**src/rtl/n_bit_deserializer.sv**
```systemverilog
// Framed serial-in, parallel-out deserializer: assembles an n-bit word from a
// gapped bit stream and pulses out_load once per completed frame.
module n_bit_deserializer #(
   parameter int unsigned n         = 8,
   parameter bit          msb_first = 1'b0
) (
   input  logic         in_clk,
   input  logic         in_res,
   input  logic         in_start,
   input  logic         in_bit,
   input  logic         in_bit_valid,
   output logic [n-1:0] out_word,
   output logic         out_load,
   output logic         out_busy,
   output logic         out_restart
);

   localparam int unsigned CNT_W = $clog2(n + 1);
   localparam logic [CNT_W-1:0] LAST_CNT = CNT_W'(n - 1);

   typedef enum logic [1:0] {
      IDLE  = 2'd0,
      SHIFT = 2'd1,
      DONE  = 2'd2
   } state_e;

   state_e           state_q, state_d;
   logic [CNT_W-1:0] cnt_q, cnt_d;
   logic [n-1:0]     sr_q, sr_d;
   logic [n-1:0]     word_q, word_d;
   logic             load_q, load_d;
   logic             busy_q, busy_d;
   logic             restart_q, restart_d;
   logic [n-1:0]     sr_ins_c;

   // Shift register contents after inserting the current bit in the configured order
   always_comb begin
      if (msb_first) begin
         sr_ins_c = {sr_q[n-2:0], in_bit};
      end else begin
         sr_ins_c = {in_bit, sr_q[n-1:1]};
      end
   end

   // Next-state and registered-output logic
   always_comb begin
      state_d   = state_q;
      cnt_d     = cnt_q;
      sr_d      = sr_q;
      word_d    = word_q;
      restart_d = 1'b0;

      unique case (state_q)
         IDLE: begin
            if (in_start) begin
               state_d = SHIFT;
               cnt_d   = '0;
               sr_d    = '0;
            end
         end
         SHIFT: begin
            if (in_start) begin
               // Abort: the bit presented with the strobe is dropped
               cnt_d     = '0;
               sr_d      = '0;
               restart_d = 1'b1;
            end else if (in_bit_valid) begin
               sr_d = sr_ins_c;
               if (cnt_q == LAST_CNT) begin
                  word_d  = sr_ins_c;
                  state_d = DONE;
                  cnt_d   = '0;
               end else begin
                  cnt_d = cnt_q + CNT_W'(1);
               end
            end
         end
         DONE: begin
            if (in_start) begin
               state_d = SHIFT;
               cnt_d   = '0;
               sr_d    = '0;
            end else begin
               state_d = IDLE;
            end
         end
         default: begin
            state_d = IDLE;
            cnt_d   = '0;
            sr_d    = '0;
         end
      endcase

      busy_d = (state_d == SHIFT);
      load_d = (state_d == DONE);
   end

   always_ff @(posedge in_clk) begin
      if (in_res) begin
         state_q   <= IDLE;
         cnt_q     <= '0;
         sr_q      <= '0;
         word_q    <= '0;
         load_q    <= 1'b0;
         busy_q    <= 1'b0;
         restart_q <= 1'b0;
      end else begin
         state_q   <= state_d;
         cnt_q     <= cnt_d;
         sr_q      <= sr_d;
         word_q    <= word_d;
         load_q    <= load_d;
         busy_q    <= busy_d;
         restart_q <= restart_d;
      end
   end

   assign out_word    = word_q;
   assign out_load    = load_q;
   assign out_busy    = busy_q;
   assign out_restart = restart_q;

endmodule

```
**config.mk**
```make
export PLATFORM = ihp-sg13g2
export DESIGN_NAME = n_bit_deserializer
export DESIGN_NICKNAME = d
export VERILOG_FILES = /design/src/rtl/n_bit_deserializer.sv
export SDC_FILE = /design/constraint.sdc
export NUM_CORES = 1
export LEC_CHECK = 0
export ABC_AREA = 1
export BUFFER_PORTS_ARGS = -buffer_cell sg13g2_buf_2
export CAP_MARGIN = 20
export CORE_AREA = 20 20 83 86
export CTS_CLUSTER_SIZE = 5
export DETAILED_ROUTE_END_ITERATION = 6
export DIE_AREA = 0 0 103 106
export PLACE_DENSITY = 0.82
export SLEW_MARGIN = 0
export SYNTH_ARGS = -nofsm -noshare
export SYNTH_HDL_FRONTEND = slang
export SYNTH_SLANG_ARGS = --single-unit
```
**constraint.sdc**
```tcl
create_clock -name in_clk -period 1.2 [get_ports in_clk]
set_input_delay 0.18 -clock in_clk [delete_from_list [all_inputs] [get_ports in_clk]]
set_output_delay 0.18 -clock in_clk [all_outputs]
set_load 0.03 [all_outputs]
```
==> impl_metrics.env, run 1 <==
export IMPL_hold_path_class="in -> reg"
export IMPL_row_count=16
export IMPL_power_leakage_nw=102
export IMPL_h_tree_depth=2
export IMPL_finalPower_mw=1.31
export IMPL_maxCapViolations=0
export IMPL_cts_tree="done"
export IMPL_worstSetupEndpointType="register"
export IMPL_cp_endpoint="out_word[5]"
export IMPL_portBuffers=15
export IMPL_worstSetupPathType="reg -> reg"
export IMPL_top_layer="Metal4"
export IMPL_dp_hpwl_um=2450
export IMPL_drive_gt1_frac=0.212
export IMPL_yosysSeqAreaShare=0.558
export IMPL_routedWlPerCell_um=18.2
export IMPL_ant_nets=0
export IMPL_slew_viol_final=0
export IMPL_clkSinkCount=22
export IMPL_worst_ep_required_time_ns=1.28
export IMPL_grt_ovfl_total=0
export IMPL_wl_metal4_um=30
export IMPL_globalplace_congestion=0.474
export IMPL_setup_viol=0
export IMPL_vias=835
export IMPL_metal3WireLength_um=1260
export IMPL_grt_max_degree=9
export IMPL_final_util=0.611
export IMPL_root_buffer="buf_2"
export IMPL_die_y_um=106
export IMPL_post_route_period_util=0.839
export IMPL_finalHoldViolations=0
export IMPL_antenna_cells=0
export IMPL_max_freq_mhz=994
export IMPL_clk_latency_ns=0.20
export IMPL_hold_buffers=0
export IMPL_grt_pass1_wl_um=5050
export IMPL_path_clk_slew_ns=0.07
export IMPL_yosysWarnings=1
export IMPL_drv_fanout=0
export IMPL_synth_area_um2=1930
export IMPL_synth_area_per_cell_um2=15.7
export IMPL_post_route_drc_count=0
export IMPL_wl_metal2_um=1790
export IMPL_status="finished clean"
export IMPL_tightest_slew_ns=0.252
export IMPL_r2r_start="cnt_q[0]"
export IMPL_yosys_register_bits=22
export IMPL_stdcell_area_um2=2310
export IMPL_pin_count=16
export IMPL_placedCellCount=163
export IMPL_initial_core_util=0.512
export IMPL_skew_ns=0.00459
export IMPL_crit_start="cnt_q[0]"
export IMPL_synthFlopType="dfrbpq_1"
export IMPL_tns_ns=0
export IMPL_r2r_end="out_word[5]"
export IMPL_seq_area_um2=1080
export IMPL_cts_setup_buffers=0
export IMPL_rsz0062_at_grt="false"
export IMPL_cts_buffers=5
export IMPL_grt_use_total=0.0434
export IMPL_powerDensity_nw_per_um2=566
export IMPL_drt_iter0_markers=47
export IMPL_die_w_um=103
export IMPL_min_delay_start="in_res"
export IMPL_routed_via_density=4.91
export IMPL_core_area_um2=3770
export IMPL_syn_to_final_growth_pct=19.3
export IMPL_tap_cell_count=0
export IMPL_placed_cell_area_um2=2250
export IMPL_fillers=199
export IMPL_yosysUniqueCellTypes=17
export IMPL_die_area_um2=10900
export IMPL_multi_input_area_um2=753
export IMPL_peakVddDrop_v=0.00385
export IMPL_grt_pass1_vias=843
export IMPL_cts_resized=0
export IMPL_fin_nets=175
export IMPL_worstPathArrival_ns=1.09
export IMPL_min_period_ns=1.01
export IMPL_start_kind="register"
export IMPL_netlist_instances=123
export IMPL_reg2reg_slack_ns=0.19
export IMPL_r2r_cells=6
export IMPL_critPathMaxFanout=5
export IMPL_antenna_found_initial=0
export IMPL_clockBufferDepth=2
export IMPL_slew_headroom=0.899
export IMPL_stdcell_count=170
export IMPL_wirelength_um=3090
export IMPL_first_pass_iters=4
## routing by layer
layer / vias up / track usage
Metal2: 362 / 0.125
Metal1: 469 / -
Metal5: - / 0
Metal3: 4 / 0.0589
Metal4: 0 / 0
## synth_stat cells (2+ instances only)
cell / n / area [um2]
nor2_1: 8 / 58.1
nor2_2: 2 / 21.8
nor3_1: 2 / 18.1
nor3_2: 2 / 32.7
nor2b_2: 8 / 102
nand2b_1: 9 / 81.6
inv_4: 2 / 21.8
inv_1: 12 / 65.3
nand2_1: 32 / 232
nand3_1: 9 / 81.6
dfrbpq_1: 22 / 1080
nor2b_1: 2 / 18.1
a21oi_1: 9 / 81.6
## area by class of cell
type                            instances  area share
Inverter                               14      0.0378
Clock inverter                          2     0.00472
Clock buffer                            5      0.0197
Sequential cell                        22       0.467
Multi-Input combinational cell         85       0.327
Timing Repair Buffer                   20      0.0747
Tie cell                               22      0.0692
## stage by stage
stage                     setup WS (ns)  hold slack (ns)
final                             0.194            0.153
after global routing             0.0853            0.135
after CTS                         0.211            0.153
after detailed placement          0.222            0.278
after global placement            0.258            0.272
after floorplan                   0.213            0.236
## flip-flops by register name, indices dropped and copies added (netlist names)
name,count
out_word,8
sr_q,7
cnt_q,4
out_load,1
out_restart,1
state_q,1
## power breakdown
part	total (mW)	internal (mW)	switching, mW
Clock	0.244	0.0884	0.155
Sequential	0.994	0.990	0.00429
Combinational	0.0683	0.0185	0.0498
## placed cells by master, fill, tap and decap left out
cell / netlist / layout
dfrbpq_1: 22 / 22
nand2_2: 1 / 1
nor3_2: 2 / 2
a21oi_1: 9 / 9
nor2b_1: 2 / 2
nor2_1: 8 / 8
tiehi: 1 / 22
buf_2: 0 / 20
inv_1: 12 / 14
nand2_1: 32 / 32
nor2b_2: 8 / 8
a21oi_2: 1 / 1
buf_1: 1 / 5
nand2b_1: 9 / 9
nand3_1: 9 / 9
nor3_1: 2 / 2
inv_4: 2 / 2
nor2_2: 2 / 2
## how the worst min path moves through the flow
stage	endpoint	slack (ns)	cells after the start
floorplan	cnt_q[0]	0.24	1
global placement	cnt_q[3]	0.27	1
detailed placement	cnt_q[2]	0.28	2
CTS	sr_q[4]	0.15	2
global route	sr_q[4]	0.13	2
finish	sr_q[4]	0.15	2
## cells by family after synthesis
group           count (synthesis)  share of synthesized area
simple gates                   75                      0.340
flops                          22                      0.558
buf+inv                        15                     0.0488
other cells                     1                    0.00376
compound gates                 10                     0.0498
## critical path: stages, from the launching register on
cell and delay (ns):
dfrbpq_1 0.23, nand3_1 0.16, nor2_2 0.13, nand2_2 0.10
buf_1 0.12, nand2b_1 0.05, nor2b_2 0.09
No activity file was read; power rests on OpenSTA's default activity.
==> run 2: changes to the inputs <==
- clock period: 1.2 -> 1 ns (I/O delays scaled with it)
==> run 2 against run 1 <==
Effect of this change: final area is 2.9% higher; sequential cell count unchanged; non-clock buffer count rose by 7; clock power rose by 21%; power is 20% higher; highest routed layer unchanged; sequential power is 20% higher; first-iteration DRC count rose by 40%; worst setup slack worse by 0.16 ns; fmax is 3.9% higher.
==> impl_metrics.env, run 2 (synthesis gave the netlist of run 1 again) <==
export IMPL_critPathMaxStageDelay_ns=0.25
export IMPL_status="finished clean"
export IMPL_antenna_cells=0
export IMPL_first_pass_iters=4
export IMPL_post_route_period_util=0.969
export IMPL_critPathMaxFanout=4
export IMPL_start_kind="register"
export IMPL_grt_pass1_wl_um=5340
export IMPL_placedCellCount=163
export IMPL_crit_top_cell="inv_4"
export IMPL_cts_buffers=5
export IMPL_dp_hpwl_um=2400
export IMPL_maxCapViolations=0
export IMPL_clk_latency_ns=0.20
export IMPL_grt_max_degree=9
export IMPL_grt_pass1_vias=891
export IMPL_core_area_um2=3770
export IMPL_antenna_found_initial=0
export IMPL_fin_ws_ns=0.0313
export IMPL_h_tree_depth=2
export IMPL_worstSetupEndpointType="register"
export IMPL_syn_to_final_growth_pct=22.8
export IMPL_slew_viol_final=0
export IMPL_drt_iter0_markers=66
export IMPL_finalPower_mw=1.57
export IMPL_final_common_cell="nand2_1"
export IMPL_globalplace_congestion=0.473
export IMPL_drv_fanout=0
export IMPL_clkSinkCount=22
export IMPL_r2r_end="sr_q[5]"
export IMPL_hold_path_class="in -> reg"
export IMPL_die_w_um=103
export IMPL_cts_tree="done"
export IMPL_clockBufferDepth=2
export IMPL_slew_headroom=0.931
export IMPL_routed_via_density=4.95
export IMPL_tap_cell_count=0
export IMPL_holdPathStages=2
export IMPL_pin_count=16
export IMPL_wirelength_um=3170
export IMPL_max_freq_mhz=1030
export IMPL_root_buffer="buf_2"
export IMPL_worstPathArrival_ns=1.05
export IMPL_setup_viol=0
export IMPL_largest_register_ffs=8
export IMPL_stdcell_count=177
export IMPL_post_route_drc_count=0
export IMPL_min_delay_start="in_res"
export IMPL_fillers=204
export IMPL_skew_ns=0.00474
export IMPL_worstSetupPathType="reg -> reg"
export IMPL_worstPathCellList="inv_4, nor2_2, inv_4, nor3_2, buf_2, nand2_1, a21oi_1"
export IMPL_portBuffers=15
export IMPL_initial_core_util=0.512
export IMPL_power_leakage_nw=97.3
export IMPL_crit_slowest_cell="dfrbpq_1"
export IMPL_worst_ep_required_time_ns=1.08
export IMPL_powerDensity_nw_per_um2=663
export IMPL_min_to="cnt_q[0]"
export IMPL_row_count=16
export IMPL_r2r_start="state_q[0]"
export IMPL_peakVddDrop_v=0.00505
export IMPL_min_period_ns=0.969
export IMPL_dp_slack_ns=0.0336
export IMPL_tightest_slew_ns=0.172
export IMPL_path_clk_slew_ns=0.06
export IMPL_finalHoldViolations=0
export IMPL_grt_use_total=0.0456
export IMPL_ant_nets=0
export IMPL_vias=877
export IMPL_routedWlPerCell_um=17.9
export IMPL_reg2reg_slack_ns=0.03
export IMPL_r2r_cells=7
export IMPL_fin_nets=182
export IMPL_grt_ovfl_total=0
export IMPL_drive_gt1_frac=0.237
export IMPL_die_y_um=106
export IMPL_die_area_um2=10900
export IMPL_tns_ns=0
export IMPL_final_cell_mix="nand2_1, buf_2, tiehi"
## run 2: what timing repair did
item | CTS | global route
endpoints found under the setup margin | 0 | 16
setup buffers | 0 | 7
hold buffers | 0 | 0
resized for setup | 0 | 4
## run 2: final cells by class
type                            count  area [um2]  area share
Timing Repair Buffer               27         236      0.0994
Sequential cell                    22        1080       0.456
Tie cell                           22         160      0.0673
Multi-Input combinational cell     85         753       0.317
Inverter                           14        87.1      0.0367
Clock inverter                      2        10.9     0.00459
Clock buffer                        5        45.4      0.0191
## run 2: worst max-delay path: cells and delay by family, from the launching register on
kind / cells / cell delay (ns)
flip-flops: 1 / 0.25
buffers and inverters: 3 / 0.24
AO/OA/AOI/OAI: 1 / 0.06
AND/OR/NAND/NOR: 3 / 0.30
## run 2: through the flow
stage                     instance area, um2  hold slack, ns   util
after floorplan                         2080           0.206      -
after global placement                  2260           0.267  0.598
after detailed placement                2260           0.272  0.598
after CTS                               2310           0.114  0.613
after global routing                    2370           0.103  0.629
final                                   2370           0.124  0.629
## run 2: per-layer routing
metal   up-vias  global-route usage  wire [um]
Metal1      483                   -          -
Metal3       15              0.0635       1230
Metal5        -                   0          0
Metal2      379               0.129       1860
Metal4        0                   0         74
## run 2: report_power, final
group | internal [mW] | switching (mW)
Clock | 0.106 | 0.189
Sequential | 1.19 | 0.00471
Combinational | 0.0243 | 0.0606
## run 2: how the worst max path moves through the flow
stage               startpoint           to  slack (ns)  cells after the start
finish              state_q[0]      sr_q[5]        0.03                      7
global route        state_q[0]      sr_q[2]       -0.04                      7
detailed placement    in_start  out_word[6]        0.03                      8
global placement      in_start  out_word[6]        0.06                      8
CTS                 state_q[0]      sr_q[4]        0.02                      6
floorplan           state_q[0]      sr_q[1]        0.01                      6
